**src/rtl/traffic_pkg.sv**
```systemverilog
// rtl/traffic_pkg.sv - shared lane order, sizing defaults and emergency FSM states
package traffic_pkg;

    localparam int NUM_LANES = 8;
    localparam int CNT_W     = 8;
    localparam int EMG_HOLD  = 4;

    // Lane order shared with the intersection controller
    localparam int LANE_N2 = 0;
    localparam int LANE_N1 = 1;
    localparam int LANE_E2 = 2;
    localparam int LANE_E1 = 3;
    localparam int LANE_S2 = 4;
    localparam int LANE_S1 = 5;
    localparam int LANE_W2 = 6;
    localparam int LANE_W1 = 7;

    typedef enum logic [1:0] {
        IDLE  = 2'd0,
        GRANT = 2'd1,
        HOLD  = 2'd2
    } emgState_e;

endpackage

```
**src/rtl/lane_sensor_hub_if.sv**
```systemverilog
// rtl/lane_sensor_hub_if.sv - sensor inputs and registered controller-facing outputs
interface lane_sensor_hub_if #(
    parameter int NUM_LANES = traffic_pkg::NUM_LANES,
    parameter int CNT_W     = traffic_pkg::CNT_W
);
    logic [NUM_LANES-1:0]       arrive;
    logic [NUM_LANES-1:0]       depart;
    logic [NUM_LANES-1:0]       pedButton;
    logic                       pedAck;
    logic [NUM_LANES-1:0]       emgReq;
    logic [NUM_LANES*CNT_W-1:0] laneCounts;
    logic                       pedSignal;
    logic                       emgSignal;
    logic [NUM_LANES-1:0]       emgLane;

    // master: sensors and controller side; slave: the hub
    modport master (
        output arrive, depart, pedButton, pedAck, emgReq,
        input  laneCounts, pedSignal, emgSignal, emgLane
    );
    modport slave (
        input  arrive, depart, pedButton, pedAck, emgReq,
        output laneCounts, pedSignal, emgSignal, emgLane
    );
endinterface

```
**src/rtl/lane_counter.sv**
```systemverilog
// rtl/lane_counter.sv - saturating up/down vehicle counter for one lane
module lane_counter #(
    parameter int CNT_W = traffic_pkg::CNT_W
) (
    input  logic             clk,
    input  logic             rst,
    input  logic             up,
    input  logic             down,
    output logic [CNT_W-1:0] count
);
    // Count up to all-ones, down to zero; simultaneous up and down cancel
    always_ff @(posedge clk or negedge rst) begin
        if (!rst) begin
            count <= '0;
        end else if (up && !down && (count != '1)) begin
            count <= count + CNT_W'(1);
        end else if (down && !up && (count != '0)) begin
            count <= count - CNT_W'(1);
        end
    end
endmodule

```
**src/rtl/lane_sensor_hub.sv**
```systemverilog
// rtl/lane_sensor_hub.sv - lane counts, pedestrian latch and emergency arbitration; SENSOR_SYNC_EN adds input synchronizers
module lane_sensor_hub #(
    parameter int NUM_LANES = traffic_pkg::NUM_LANES,
    parameter int CNT_W     = traffic_pkg::CNT_W,
    parameter int EMG_HOLD  = traffic_pkg::EMG_HOLD
) (
    input  logic             clk,
    input  logic             rst,
    lane_sensor_hub_if.slave bus
);
    import traffic_pkg::*;

    localparam int HOLD_W = (EMG_HOLD > 1) ? $clog2(EMG_HOLD) : 1;

    logic [NUM_LANES-1:0] arriveEff;
    logic [NUM_LANES-1:0] departEff;
    logic [NUM_LANES-1:0] pedEff;
    logic [NUM_LANES-1:0] emgEff;

`ifdef SENSOR_SYNC_EN
    logic [NUM_LANES-1:0] arriveS1, arriveS2, arriveS3;
    logic [NUM_LANES-1:0] departS1, departS2, departS3;
    logic [NUM_LANES-1:0] pedS1, pedS2, pedS3;
    logic [NUM_LANES-1:0] emgS1, emgS2;

    // Two-flop synchronizers plus a history flop for rising-edge detection
    always_ff @(posedge clk or negedge rst) begin
        if (!rst) begin
            arriveS1 <= '0; arriveS2 <= '0; arriveS3 <= '0;
            departS1 <= '0; departS2 <= '0; departS3 <= '0;
            pedS1    <= '0; pedS2    <= '0; pedS3    <= '0;
            emgS1    <= '0; emgS2    <= '0;
        end else begin
            arriveS1 <= bus.arrive;    arriveS2 <= arriveS1; arriveS3 <= arriveS2;
            departS1 <= bus.depart;    departS2 <= departS1; departS3 <= departS2;
            pedS1    <= bus.pedButton; pedS2    <= pedS1;    pedS3    <= pedS2;
            emgS1    <= bus.emgReq;    emgS2    <= emgS1;
        end
    end

    // A held sensor level counts once; emergency requests stay level-sensitive
    assign arriveEff = arriveS2 & ~arriveS3;
    assign departEff = departS2 & ~departS3;
    assign pedEff    = pedS2 & ~pedS3;
    assign emgEff    = emgS2;
`else
    assign arriveEff = bus.arrive;
    assign departEff = bus.depart;
    assign pedEff    = bus.pedButton;
    assign emgEff    = bus.emgReq;
`endif

    logic [CNT_W-1:0] laneCount [NUM_LANES];

    for (genvar i = 0; i < NUM_LANES; i++) begin : g_lane
        lane_counter #(
            .CNT_W (CNT_W)
        ) u_lane_counter (
            .clk   (clk),
            .rst   (rst),
            .up    (arriveEff[i]),
            .down  (departEff[i]),
            .count (laneCount[i])
        );
        assign bus.laneCounts[i*CNT_W +: CNT_W] = laneCount[i];
    end

    logic pedReg;

    // Pending pedestrian request; a press in the ack cycle keeps it pending
    always_ff @(posedge clk or negedge rst) begin
        if (!rst) begin
            pedReg <= 1'b0;
        end else begin
            pedReg <= (pedReg & ~bus.pedAck) | (|pedEff);
        end
    end

    assign bus.pedSignal = pedReg;

    emgState_e            state;
    logic [HOLD_W-1:0]    holdCnt;
    logic [NUM_LANES-1:0] emgLaneReg;
    logic                 emgSignalReg;
    logic [NUM_LANES-1:0] lowestReq;
    logic                 grantedReq;

    // Isolate the lowest set request bit so the grant is always one-hot
    assign lowestReq  = emgEff & (~emgEff + NUM_LANES'(1));
    assign grantedReq = |(emgEff & emgLaneReg);

    // Emergency arbitration: grant lowest lane, hold EMG_HOLD cycles after release
    always_ff @(posedge clk or negedge rst) begin
        if (!rst) begin
            state        <= IDLE;
            holdCnt      <= '0;
            emgLaneReg   <= '0;
            emgSignalReg <= 1'b0;
        end else begin
            case (state)
                IDLE: begin
                    if (|emgEff) begin
                        emgLaneReg   <= lowestReq;
                        emgSignalReg <= 1'b1;
                        state        <= GRANT;
                    end
                end
                GRANT: begin
                    if (!grantedReq) begin
                        holdCnt <= HOLD_W'(EMG_HOLD - 1);
                        state   <= HOLD;
                    end
                end
                HOLD: begin
                    if (grantedReq) begin
                        state <= GRANT;
                    end else if (holdCnt == '0) begin
                        emgLaneReg   <= '0;
                        emgSignalReg <= 1'b0;
                        state        <= IDLE;
                    end else begin
                        holdCnt <= holdCnt - HOLD_W'(1);
                    end
                end
                default: begin
                    emgLaneReg   <= '0;
                    emgSignalReg <= 1'b0;
                    state        <= IDLE;
                end
            endcase
        end
    end

    assign bus.emgSignal = emgSignalReg;
    assign bus.emgLane   = emgLaneReg;
endmodule

```
**src/flat_wrapper.sv**
```systemverilog
// flat-port wrapper written by rule: the top's interface ports become plain ports
module lane_sensor_hub_flat import traffic_pkg::*;
#(
    parameter int NUM_LANES = traffic_pkg::NUM_LANES,
    parameter int CNT_W     = traffic_pkg::CNT_W,
    parameter int EMG_HOLD  = traffic_pkg::EMG_HOLD
)
  (clk, rst, bus_arrive, bus_depart, bus_pedButton, bus_pedAck, bus_emgReq, bus_laneCounts, bus_pedSignal, bus_emgSignal, bus_emgLane);
  lane_sensor_hub_if #(.NUM_LANES(NUM_LANES), .CNT_W(CNT_W)) bus_i ();
  input  logic clk;
  input  logic rst;
  input wire logic [$bits(bus_i.arrive)-1:0] bus_arrive;
  input wire logic [$bits(bus_i.depart)-1:0] bus_depart;
  input wire logic [$bits(bus_i.pedButton)-1:0] bus_pedButton;
  input wire logic [$bits(bus_i.pedAck)-1:0] bus_pedAck;
  input wire logic [$bits(bus_i.emgReq)-1:0] bus_emgReq;
  output wire logic [$bits(bus_i.laneCounts)-1:0] bus_laneCounts;
  output wire logic [$bits(bus_i.pedSignal)-1:0] bus_pedSignal;
  output wire logic [$bits(bus_i.emgSignal)-1:0] bus_emgSignal;
  output wire logic [$bits(bus_i.emgLane)-1:0] bus_emgLane;
  assign bus_i.arrive = bus_arrive;
  assign bus_i.depart = bus_depart;
  assign bus_i.pedButton = bus_pedButton;
  assign bus_i.pedAck = bus_pedAck;
  assign bus_i.emgReq = bus_emgReq;
  assign bus_laneCounts = bus_i.laneCounts;
  assign bus_pedSignal = bus_i.pedSignal;
  assign bus_emgSignal = bus_i.emgSignal;
  assign bus_emgLane = bus_i.emgLane;
  lane_sensor_hub #(.NUM_LANES(NUM_LANES), .CNT_W(CNT_W), .EMG_HOLD(EMG_HOLD)) u_core (.clk(clk), .rst(rst), .bus(bus_i));
endmodule
```
**config.mk**
```make
export PLATFORM = asap7
export DESIGN_NAME = lane_sensor_hub_flat
export DESIGN_NICKNAME = d
export VERILOG_FILES = /design/src/rtl/traffic_pkg.sv /design/src/rtl/lane_sensor_hub_if.sv /design/src/rtl/lane_counter.sv /design/src/rtl/lane_sensor_hub.sv /design/src/flat_wrapper.sv
export SDC_FILE = /design/constraint.sdc
export NUM_CORES = 1
export LEC_CHECK = 0
export CORE_ASPECT_RATIO = 1.25
export CORE_MARGIN = 1
export CORE_UTILIZATION = 35
export CORNER = TC
export CTS_BUF_LIST = BUFx4_ASAP7_75t_R
export DETAILED_ROUTE_END_ITERATION = 10
export DONT_BUFFER_PORTS = 1
export GPL_ROUTABILITY_DRIVEN = 1
export HOLD_SLACK_MARGIN = 15.0
export PLACE_DENSITY = 0.5
export SLEW_MARGIN = 0
export SYNTH_ARGS = -nofsm -noshare
export SYNTH_HDL_FRONTEND = slang
export SYNTH_SLANG_ARGS = --single-unit
```
**constraint.sdc**
```tcl
# times in ps, capacitances in fF
create_clock -name clk -period 1040 [get_ports clk]
set_clock_uncertainty 5 [all_clocks]
set_input_delay 52 -clock clk [delete_from_list [all_inputs] [get_ports clk]]
set_output_delay 52 -clock clk [all_outputs]
set_load 2 [all_outputs]
```
# Word-level counts from Yosys, hierarchy flattened
# Index checks and enable logic that the tools add are counted.
# op_classes
n_bitwise	7
muxes	33
n_eq_ne	16
add_sub_neg	18
reduce_logical	73
# op_table
cell	count
8-bit two-way mux	19
8-bit by 1-bit adder with 8-bit output, second input constant	9
8-bit inequality test, second input constant	8
8-bit nonzero test	8
8-bit by 1-bit subtractor with 8-bit output, second input constant	8
1-bit logical AND	32
8-bit case mux with 3 select lines	1
8-bit OR reduction	3
2-bit nonzero test	9
8-bit bitwise AND	2
1-bit logical NOT	16
2-bit two-way mux	7
8-bit inverter	1
4-bit AND reduction	2
2-bit inequality test, second input constant	3
2-bit case mux with 3 select lines	1
2-bit logical NOT	2
2-bit by 1-bit inequality test with 1-bit output, second input constant	2
2-bit case mux with 2 select lines	1
1-bit two-way mux	3
3-bit by 1-bit inequality test with 1-bit output, second input constant	1
1-bit case mux with 3 select lines	1
3-bit AND reduction	1
2-bit by 1-bit equality test with 1-bit output, second input constant	1
other kinds (5)	6
# totals
reg_bits	78
out_inout_bits	74
input_bits	35
elab_cells	160

# Logic depth before layout (Yosys ltp)
# Gate-level depths: netlist (run 1).
# logic_depth
word_depth	5
ltp_mapped	12
ltp_nobuf	10

# Cells and area by module
# Synthesis (run 1) repeated with hierarchy kept, for this count alone.
# hier_totals
hier_cells	543
hier_area_um2	75.247
# by_module_without_submodules
mod	area_each_um2	instances	cells_each	seq_area_each_um2
lane_counter	8.019	8	58	3.033
lane_sensor_hub	11.095	1	79	5.307

# Worst setup path after synthesis (run 1)
# OpenSTA, ideal clock, no wires.
# synth_timing
path_kind	register -> register
from	register u_core.g_lane[0].u_lane_counter.count[5]
to	register u_core.g_lane[0].u_lane_counter.count[6]
synth_period_minus_slack_ps	418.7
required_time_ps	1015.9
stages_incl_launch_ff	12
arrival_ps	394.6
n_path_buf	1
slack_ps	621.3
setup_ps	19.1
cell_sequence	DFFASRHQNx1 -> OR5x1 -> OA211x2 -> BUFx6f -> INVx2 -> FAx1 -> INVx1 -> AND5x1 -> AO32x1 -> AND3x1 -> OA21x2 -> OA33x2
# synth_via
elab_chain_len	3
elab_cells_between_ends	9
classes_between	add/sub (2); eq/ne (1); mux (2); reduce/logical (4)
# synth_lines
element	line_no	text
from (decl)	lane_counter.sv:9	output logic [CNT_W-1:0] count
from (signal assigned)	lane_counter.sv:16	count <= count + CNT_W'(1);
from (signal assigned)	lane_counter.sv:18	count <= count - CNT_W'(1);
8-bit by 1-bit subtractor with 8-bit output (tied with other cells)	lane_counter.sv:18	
8-bit two-way mux (tied with other cells)	lane_counter.sv:17	end else if (down && !up && (count != '0)) begin
8-bit two-way mux or 2-bit nonzero test (tied branches)	--	
# Several ways; a longest one is shown, not always the timed one. The select of a mux whose other input is x is not followed.
# A chain may end at the register's enable or synchronous reset.

# Final worst setup path (run 1)
# layout_timing
from	register u_core.g_lane[0].u_lane_counter.count[3]
to	register u_core.g_lane[0].u_lane_counter.count[6]
# Same word-level chain as after synthesis.

==> results of run 1 <==
[synth_stat cells, types with 7 or more instances]
master	number
AND5x1	7
OR5x1	12
AO21x1	46
NOR2x1	31
BUFx2	17
AO32x1	15
OA21x2	26
OR4x1	14
AO22x1	13
NAND2x1	25
AND4x1	22
XNOR2x2	45
OAI21x1	9
AND3x1	31
AND2x2	28
OA211x2	11
INVx1	108
DFFASRHQNx1	78
OR3x1	21
OR2x2	7
[metrics by stage]
step           total power, W  cells
2_1_floorplan       0.0004642    694
3_3_place_gp        0.0004822    792
3_5_place_dp        0.0004845    792
4_1_cts             0.0005427    835
5_1_grt             0.0005632    847
6_report            0.0005400    847
[cells by family after synthesis]
kind of cell               after synthesis
other                                    1
adders and majority gates                7
and+or+nand+nor                        202
DFF                                     78
buffers and inverters                  139
xor gates and xnor gates                47
AOI/OAI and AO/OA                      143
[final cells by class]
type                       instances  area, um2
clock buffer                       9     0.9185
clock inverter                     7     0.6124
fill                            1151      136.8
inverter                         113      5.030
multi-input combinational        399      43.99
sequential                        78      29.57
tap                              124      3.616
tie                               78      3.412
timing repair buffer              39      2.945
[path summary, 6_finish.rpt]
path / cells after the start / to / from / slack (ps)
worst min-delay path: 2 / u_core.state[0] / bus_emgReq[6] / 22
worst max-delay path: 10 / u_core.g_lane[0].u_lane_counter.count[6] / u_core.g_lane[0].u_lane_counter.count[3] / 581
min in group asynchronous: 4 / u_core.g_lane[3].u_lane_counter.count[7] / rst / 25
worst max register to register: 10 / u_core.g_lane[0].u_lane_counter.count[6] / u_core.g_lane[0].u_lane_counter.count[3] / 581
worst min register to register: 1 / u_core.g_lane[2].u_lane_counter.count[7] / u_core.g_lane[2].u_lane_counter.count[7] / 54
max in group asynchronous: 5 / u_core.g_lane[7].u_lane_counter.count[0] / rst / 888
[state kept, by name (all words and copies together) (netlist names)]
signal / flops
u_core.g_lane.u_lane_counter.count: 64
u_core.holdCnt: 2
u_core.bus.pedSignal: 1
u_core.bus.emgLane: 8
u_core.state: 2
u_core.bus.emgSignal: 1
[worst register-to-register path: stages (launching register included)]
cell	delay [ps]
DFFASRHQNx1	93
OR5x1	56
OA211x2	52
INVx2	25
FAx1	34
INVx1	30
AND5x1	43
AO32x1	32
AND3x1	26
OA21x2	21
OA33x2	25
[routing by layer]
| layer | wire (um) | track usage | up-vias |
|---|---|---|---|
| M7 | 0 | 0 | - |
| M6 | 0 | 0 | 0 |
| M5 | 71 | 0.02121 | 0 |
| M4 | 149 | 0.02923 | 76 |
| M3 | 836 | 0.1411 | 293 |
| M2 | 622 | 0.1411 | 3312 |
| M1 | - | - | 2229 |
[power groups by stage]
stage	clock [W]	combinational, W	sequential, W
after floorplan	0	0.000270	0.000194
after global placement	0	0.000253	0.000229
after detailed placement	0	0.000255	0.000230
after CTS	0.0000550	0.000261	0.000227
after global routing	0.0000581	0.000272	0.000233
final	0.0000534	0.000259	0.000227
[timing repair]
| action | 4_1_cts | 5_1_grt |
|---|---|---|
| hold buffers | 27 | 12 |
| endpoints found under the setup margin | 0 | 0 |
| hold endpoints to repair | 90 | 11 |
==> impl_metrics.json, run 1 <==
{
  "clkPwrFrac": 0.099,
  "swShare": 0.4572,
  "syn_inst": 617,
  "tightest_slew_ps": 175.1,
  "fin_nets": 759,
  "seq_area_frac_synth": 0.3658,
  "yosys.area.top_type": "DFFASRHQNx1",
  "critPathTopFamily": "compound AO/OA/AOI/OAI gates",
  "final.min_clock_period_ps": 458.5,
  "synth.cell_area_um2": 80.83,
  "power_density_nw_per_um2": 5994,
  "rsz0062_at_grt": "false",
  "async_flop_share": 1.000,
  "die_area_um2": 296.1,
  "status": "completed",
  "hold_ws_ps": 22.47,
  "overflow": 0,
  "yosys-top-cells-area": "DFFASRHQNx1 (37%), XNOR2x2 (8.9%), INVx1 (5.8%)",
  "rows": 62,
  "hold_viol_final": 0,
  "routed_wl_mm": 1.680,
  "grt_use_total": 0.06803,
  "wire_per_inst_um": 1.983,
  "clockBufferDepth": 2,
  "seqPwrFrac": 0.421,
  "path_class": "flip-flop to flip-flop",
  "initial_core_util": 0.3563,
  "yosys.area_share.simple": 0.2356,
  "grt_pass1_wl_mm": 2.672,
  "final_cell_mix": "INVx1 (108), DFFASRHQNx1 (78), TIEHIx1 (78)",
  "drt-vias-per-instance": 6.978,
  "hold_path_class": "input port to flip-flop",
  "arrival_ps": 502,
  "place_hpwl_mm": 1.219,
  "maxSlewViolCount": 0,
  "grt_pass1_vias": 5521,
  "finalWeightedCongestion": 0.5611,
  "grt_max_degree": 42,
  "cts_root_buffer": "BUFx4",
  "drive_gt1_frac": 0.2545,
  "dpl_cell_area_um2": 85.61,
  "cts_setup_buffers": 0,
  "cp-start-kind": "flip-flop",
  "netSwitchingPower_w": 0.0002469,
  "avgSynthCellArea_um2": 0.1310,
  "timing.final.crit_share": 0.4409,
  "clk_pin_slew_ps": 26,
  "synthXorXnorAreaFrac": 0.09361,
  "synth_cell_type_count": 40,
  "cts_buffers": 9,
  "cp_cell_sequence": "OR5x1 -> OA211x2 -> INVx2 -> FAx1 -> INVx1 -> AND5x1 -> AO32x1 -> AND3x1 -> OA21x2 -> OA33x2",
  "io_pins": 109,
  "synth_seq_cells": 78,
  "max_cap_viol_count": 0,
  "initialDrtViolationCount": 168,
  "port_buffers": 0,
  "finalSetupTns_ps": 0,
  "ir_drop_uv": 1396,
  "worst-path-max-fanout": 11,
  "power_frac_comb": 0.480,
  "htreeDepth": 3,
  "path_buf_inv": 2,
  "n_antenna_cell": 0,
  "yosysWarnings": 1,
  "ant_nets": 0,
  "cts_tree": "done",
  "core_um2": 226.9,
  "drc": 0,
  "cp_slowest_cell": "DFFASRHQNx1",
  "slew_headroom": 0.4528,
  "yosys.area_share.adder": 0.01677,
  "final_util": 0.3971,
  "cts_sinks": 78,
  "setup_viol": 0,
  "setup_slack_ps": 581.5,
  "p_leak_nw": 57.70,
  "crit_required_ps": 1084,
  "die_h_um": 18.99,
  "internal_power_w": 0.0002930,
  "end_kind": "flip-flop",
  "synth-compound-area-share": 0.1982,
  "clk_latency_ps": 65,
  "dp_worst_setup_slack_ps": 588.4,
  "synth_ff_type": "DFFASRHQNx1",
  "die_w_um": 15.59,
  "mostFrequentLayoutCell": "INVx1",
  "slowest_delay_ps": 93,
  "syn2layout_area_growth_pct": 11.45,
  "synth_comb_area_leader": "simple AND/OR/NAND/NOR gates",
  "yosysTopAreaCellShare": 0.3658,
  "max_freq_mhz": 2181,
  "vias": 5910,
  "stdcell_area_um2": 90.09,
  "first_pass_iters": 4
}
Note: power is estimated with default switching activity, not from simulation.
==> inputs of run 2 (changes only) <==
--- a/config.mk
+++ b/config.mk
@@ -14,7 +14,7 @@
 export DONT_BUFFER_PORTS = 1
 export GPL_ROUTABILITY_DRIVEN = 1
 export HOLD_SLACK_MARGIN = 15.0
-export PLACE_DENSITY = 0.5
+export PLACE_DENSITY = 0.52
 export SLEW_MARGIN = 0
 export SYNTH_ARGS = -nofsm -noshare
 export SYNTH_HDL_FRONTEND = slang
==> constraint.sdc (replaced) <==
# times in ps, capacitances in fF
create_clock -name clk -period 380 [get_ports clk]
set_clock_uncertainty 5 [all_clocks]
set_input_delay 19 -clock clk [delete_from_list [all_inputs] [get_ports clk]]
set_output_delay 19 -clock clk [all_outputs]
set_load 2 [all_outputs]
==> impl_metrics.json, run 2 (synthesis gave the netlist of run 1 again) <==
{
  "rsz0062_at_grt": "true",
  "rr_worst_depth": 10,
  "arrival_ps": 420,
  "routed_wl_mm": 1.762,
  "cts_buffers": 9,
  "cts_root_buffer": "BUFx4",
  "ir_drop_uv": 4617,
  "hp-start": "bus_arrive[1]",
  "crit-reg2reg-launch": "u_core.g_lane[0].u_lane_counter.count[7]",
  "finalWeightedCongestion": 0.5852,
  "clk_pin_slew_ps": 26,
  "regMostFlops": "u_core.g_lane.u_lane_counter.count",
  "dp_cells": 833,
  "htreeDepth": 3,
  "clockBufferDepth": 2,
  "hold_path_class": "input port to flip-flop",
  "grt_max_degree": 79,
  "internal_power_w": 0.0008946,
  "clkPwrFrac": 0.088,
  "crit_required_ps": 422,
  "overflow": 0,
  "die_h_um": 18.99,
  "core_um2": 226.9,
  "ant_nets": 0,
  "seqPwrFrac": 0.333,
  "die_area_um2": 296.1,
  "final.min_clock_period_ps": 378.8,
  "hold_viol_final": 0,
  "slowest_delay_ps": 64,
  "initial_core_util": 0.3563,
  "rows": 62,
  "power_frac_comb": 0.579,
  "die_w_um": 15.59,
  "power_w": 0.001600,
  "cts_tree": "done",
  "n_antenna_cell": 0,
  "status": "completed",
  "worst-path-max-fanout": 3,
  "grt_use_total": 0.07315,
  "path_buf_inv": 2,
  "grt_pass1_vias": 6087,
  "max_cap_viol_count": 0,
  "grt_pass1_wl_mm": 2.889,
  "power_density_nw_per_um2": 16520,
  "initialDrtViolationCount": 161,
  "netSwitchingPower_w": 0.0007051,
  "critPathTopFamily": "simple AND/OR/NAND/NOR gates",
  "swShare": 0.4407,
  "path_class": "flip-flop to flip-flop",
  "cp-start-kind": "flip-flop",
  "tightest_slew_ps": 107.4,
  "fin_nets": 842,
  "p_leak_nw": 65.79,
  "clk_latency_ps": 65,
  "drc": 0,
  "mostFrequentLayoutCell": "INVx1",
  "worstReg2RegEnd": "u_core.g_lane[0].u_lane_counter.count[6]",
  "cp_slowest_cell": "DFFASRHQNx1",
  "timing.final.crit_share": 0.9969,
  "holdPathEnd": "u_core.g_lane[1].u_lane_counter.count[4]",
  "end_kind": "flip-flop",
  "max_freq_mhz": 2640,
  "slew_headroom": 0.6644,
  "setup_viol": 0,
  "stdcell_count": 930,
  "maxSlewViolCount": 0,
  "ff2ff_setup_slack_ps": 1,
  "drt-vias-per-instance": 6.745,
  "port_buffers": 0,
  "place_hpwl_mm": 1.292,
  "first_pass_iters": 3,
  "drive_gt1_frac": 0.3313,
  "vias": 6273,
  "syn2layout_area_growth_pct": 19.80,
  "final.fill_count": 1200,
  "hold_depth": 5,
  "cp_cell_sequence": "OR5x1 -> OA211x2 -> INVx5 -> FAx1 -> INVx1 -> AND5x1 -> AO32x1 -> AND3x1 -> OA21x2 -> OA33x2",
  "io_pins": 109,
  "wire_per_inst_um": 1.895,
  "largest_reg_flops": 64,
  "cts_sinks": 78,
  "final_cell_mix": "INVx1 (108), DFFASRHQNx1 (78), TIEHIx1 (78)"
}
run 2: worst max-delay path by stage:
stage,start,to,slack [ps],cells after the start
2_1_floorplan,u_core.g_lane[0].u_lane_counter.count[3],u_core.g_lane[0].u_lane_counter.count[6],-33,12
4_1_cts,u_core.g_lane[0].u_lane_counter.count[7],u_core.g_lane[0].u_lane_counter.count[6],1,10
5_1_grt,u_core.g_lane[0].u_lane_counter.count[7],u_core.g_lane[0].u_lane_counter.count[6],-8,10
3_5_place_dp,u_core.g_lane[0].u_lane_counter.count[6],u_core.g_lane[0].u_lane_counter.count[6],8,10
3_3_place_gp,u_core.g_lane[0].u_lane_counter.count[6],u_core.g_lane[0].u_lane_counter.count[6],11,10
6_report,u_core.g_lane[0].u_lane_counter.count[7],u_core.g_lane[0].u_lane_counter.count[6],1,10
run 2: metrics by stage:
| step | hold WS (ps) | setup TNS [ps] | worst slack [ps] | utilization | area, um2 |
|---|---|---|---|---|---|
| floorplan | -7.163 | -33.43 | -33.43 | - | 84.24 |
| global placement | -5.738 | 0 | 10.80 | 0.3933 | 89.24 |
| detailed placement | -5.753 | 0 | 7.762 | 0.3933 | 89.24 |
| CTS | 15.79 | 0 | 1.385 | 0.4257 | 96.58 |
| global route | 16.35 | -8.213 | -8.213 | 0.4268 | 96.84 |
| finish | 21.28 | 0 | 1.188 | 0.4268 | 96.84 |
run 2: layer usage:
layer | routed length, um | vias up | track usage
M7 | 0 | - | 0
M6 | 0 | 0 | 0
M5 | 74 | 0 | 0.02475
M4 | 162 | 73 | 0.02909
M3 | 899 | 315 | 0.1527
M2 | 626 | 3489 | 0.1511
M1 | - | 2396 | -
run 2: layout make-up:
type | instances | area (um2) | area share
sequential | 78 | 29.57 | 0.3053
multi-input combinational | 399 | 43.99 | 0.4542
timing repair buffer | 122 | 9.739 | 0.1006
clock inverter | 7 | 0.5249 | 0.005420
tie | 78 | 3.412 | 0.03523
inverter | 113 | 5.074 | 0.05239
tap | 124 | 3.616 | 0.03734
clock buffer | 9 | 0.9185 | 0.009485
run 2: worst register-to-register path, stage delays in order, from the launching register on:
cell	delay (ps)
DFFASRHQNx1	64
OR5x1	54
OA211x2	41
INVx5	13
FAx1	21
INVx1	19
AND5x1	39
AO32x1	31
AND3x1	27
OA21x2	22
OA33x2	25
run 2: power groups by stage:
stage	Combinational, W	Sequential [W]	Clock (W)
6_report	0.000926	0.000533	0.000140
5_1_grt	0.000972	0.000544	0.000154
4_1_cts	0.000922	0.000534	0.000145
3_5_place_dp	0.000879	0.000542	0
3_3_place_gp	0.000875	0.000539	0
2_1_floorplan	0.000739	0.000532	0
run 2: repair_timing:
action	in CTS	in global routing
hold buffers	78	0
setup buffers	0	3
hold endpoints to repair	142	0
endpoints found under the setup margin	0	2
==> inputs of run 3 (changes only) <==
--- a/config.mk
+++ b/config.mk
@@ -9,7 +9,6 @@
 export CORE_MARGIN = 1
 export CORE_UTILIZATION = 35
 export CORNER = TC
-export CTS_BUF_LIST = BUFx4_ASAP7_75t_R
 export DETAILED_ROUTE_END_ITERATION = 10
 export DONT_BUFFER_PORTS = 1
 export GPL_ROUTABILITY_DRIVEN = 1
==> impl_metrics.json, run 3 (synthesis gave the netlist of run 1 again) <==
{
  "status": "completed",
  "slew_headroom": 0.5058,
  "regMostFlops": "u_core.g_lane.u_lane_counter.count",
  "fin_nets": 845,
  "ir_drop_uv": 4646,
  "maxSlewViolCount": 0,
  "drc": 0,
  "vias": 6298,
  "initialDrtViolationCount": 143,
  "tightest_slew_ps": 158.2,
  "final_cell_mix": "INVx1 (108), BUFx2 (79), DFFASRHQNx1 (78), TIEHIx1 (78), AO21x1 (46)",
  "worst-path-max-fanout": 3,
  "cts_buffers": 9,
  "largest_reg_flops": 64,
  "die_w_um": 15.59,
  "dp_cells": 833,
  "crit-reg2reg-launch": "u_core.g_lane[0].u_lane_counter.count[7]",
  "rr_worst_depth": 10,
  "cts_root_buffer": "BUFx4",
  "hold_depth": 5,
  "htreeDepth": 3,
  "first_pass_iters": 4,
  "port_buffers": 0,
  "seqPwrFrac": 0.326,
  "io_pins": 109,
  "drive_gt1_frac": 0.3337,
  "final.min_clock_period_ps": 377.4,
  "finalWeightedCongestion": 0.5852,
  "routed_wl_mm": 1.761,
  "cts_sinks": 78,
  "wire_per_inst_um": 1.887,
  "power_frac_comb": 0.568,
  "final.fill_count": 1210,
  "die_area_um2": 296.1,
  "timing.final.crit_share": 0.9932,
  "initial_core_util": 0.3563,
  "core_um2": 226.9,
  "rsz0062_at_grt": "true",
  "clk_latency_ps": 65,
  "end_kind": "flip-flop",
  "swShare": 0.4305,
  "clk_pin_slew_ps": 25,
  "grt_pass1_wl_mm": 2.888,
  "stdcell_count": 933,
  "internal_power_w": 0.0009318,
  "grt_max_degree": 79,
  "die_h_um": 18.99,
  "holdPathEnd": "u_core.g_lane[1].u_lane_counter.count[4]",
  "n_antenna_cell": 0,
  "arrival_ps": 419,
  "p_leak_nw": 66.91,
  "grt_use_total": 0.07299,
  "ant_nets": 0,
  "worstReg2RegEnd": "u_core.g_lane[0].u_lane_counter.count[6]",
  "power_density_nw_per_um2": 16770,
  "cp-start-kind": "flip-flop",
  "clkPwrFrac": 0.105,
  "crit_required_ps": 421,
  "mostFrequentLayoutCell": "INVx1",
  "ff2ff_setup_slack_ps": 3,
  "syn2layout_area_growth_pct": 20.69,
  "netSwitchingPower_w": 0.0007044,
  "hold_viol_final": 0,
  "max_cap_viol_count": 0,
  "path_class": "flip-flop to flip-flop",
  "cts_tree": "done",
  "setup_viol": 0,
  "hold_path_class": "input port to flip-flop",
  "overflow": 0,
  "max_freq_mhz": 2650,
  "finalSetupTns_ps": 0,
  "rows": 62,
  "grt_pass1_vias": 6107,
  "clockBufferDepth": 2,
  "hp-start": "bus_arrive[1]",
  "drt-vias-per-instance": 6.750,
  "place_hpwl_mm": 1.292
}
==> run 3: worst max-delay path by stage <==
stage	from	end	slack, ps	cells after the start
global route	u_core.g_lane[0].u_lane_counter.count[7]	u_core.g_lane[0].u_lane_counter.count[6]	-8	10
floorplan	u_core.g_lane[0].u_lane_counter.count[3]	u_core.g_lane[0].u_lane_counter.count[6]	-33	12
global placement	u_core.g_lane[0].u_lane_counter.count[6]	u_core.g_lane[0].u_lane_counter.count[6]	11	10
finish	u_core.g_lane[0].u_lane_counter.count[7]	u_core.g_lane[0].u_lane_counter.count[6]	3	10
CTS	u_core.g_lane[0].u_lane_counter.count[7]	u_core.g_lane[0].u_lane_counter.count[6]	2	10
detailed placement	u_core.g_lane[0].u_lane_counter.count[6]	u_core.g_lane[0].u_lane_counter.count[6]	8	10
==> run 3: timing repair <==
action,CTS,global route
setup buffers,0,3
setup endpoints to repair,0,2
hold buffers,80,1
hold endpoints to repair,142,2
==> run 3: metrics by stage <==
| step | setup WS [ps] | power, W | hold slack (ps) | utilization | cell area (um2) |
|---|---|---|---|---|---|
| 5_1_grt | -7.626 | 0.001706 | 16.08 | 0.4300 | 97.55 |
| 4_1_cts | 1.940 | 0.001637 | 16.41 | 0.4285 | 97.22 |
| 3_3_place_gp | 10.80 | 0.001414 | -5.738 | 0.3933 | 89.24 |
| 2_1_floorplan | -33.43 | 0.001270 | -7.163 | - | 84.24 |
| 3_5_place_dp | 7.762 | 0.001421 | -5.753 | 0.3933 | 89.24 |
| 6_report | 2.599 | 0.001636 | 22.19 | 0.4300 | 97.55 |
==> run 3: cell type report <==
class | instances | area, um2 | area share
clock inverters | 3 | 0.2916 | 0.002989
well taps | 124 | 3.616 | 0.03706
inverters | 113 | 5.074 | 0.05201
clock buffers | 13 | 1.648 | 0.01689
multi-input cells | 399 | 43.99 | 0.4509
flip-flops and latches | 78 | 29.57 | 0.3031
tie cells | 78 | 3.412 | 0.03497
repair buffers | 125 | 9.958 | 0.1021
==> run 3: power groups by stage <==
stage,Combinational [W],Sequential [W],Clock (W)
CTS,0.000925,0.000534,0.000178
finish,0.000930,0.000534,0.000172
floorplan,0.000739,0.000532,0
global placement,0.000875,0.000539,0
global route,0.000975,0.000544,0.000187
detailed placement,0.000879,0.000542,0
==> run 3: worst max-delay path, cell delays in order (launching register included) <==
cell,delay (ps)
DFFASRHQNx1,63
OR5x1,53
OA211x2,41
INVx5,13
FAx1,21
INVx1,19
AND5x1,39
AO32x1,31
AND3x1,27
OA21x2,22
OA33x2,25
==> run 3: per-layer routing <==
| metal | wire, um | vias to the layer above | GRT usage |
|---|---|---|---|
| M3 | 906 | 322 | 0.1537 |
| M2 | 619 | 3500 | 0.1491 |
| M6 | 0 | 0 | 0 |
| M4 | 162 | 74 | 0.02949 |
| M1 | - | 2402 | - |
| M7 | 0 | - | 0 |
| M5 | 74 | 0 | 0.02434 |
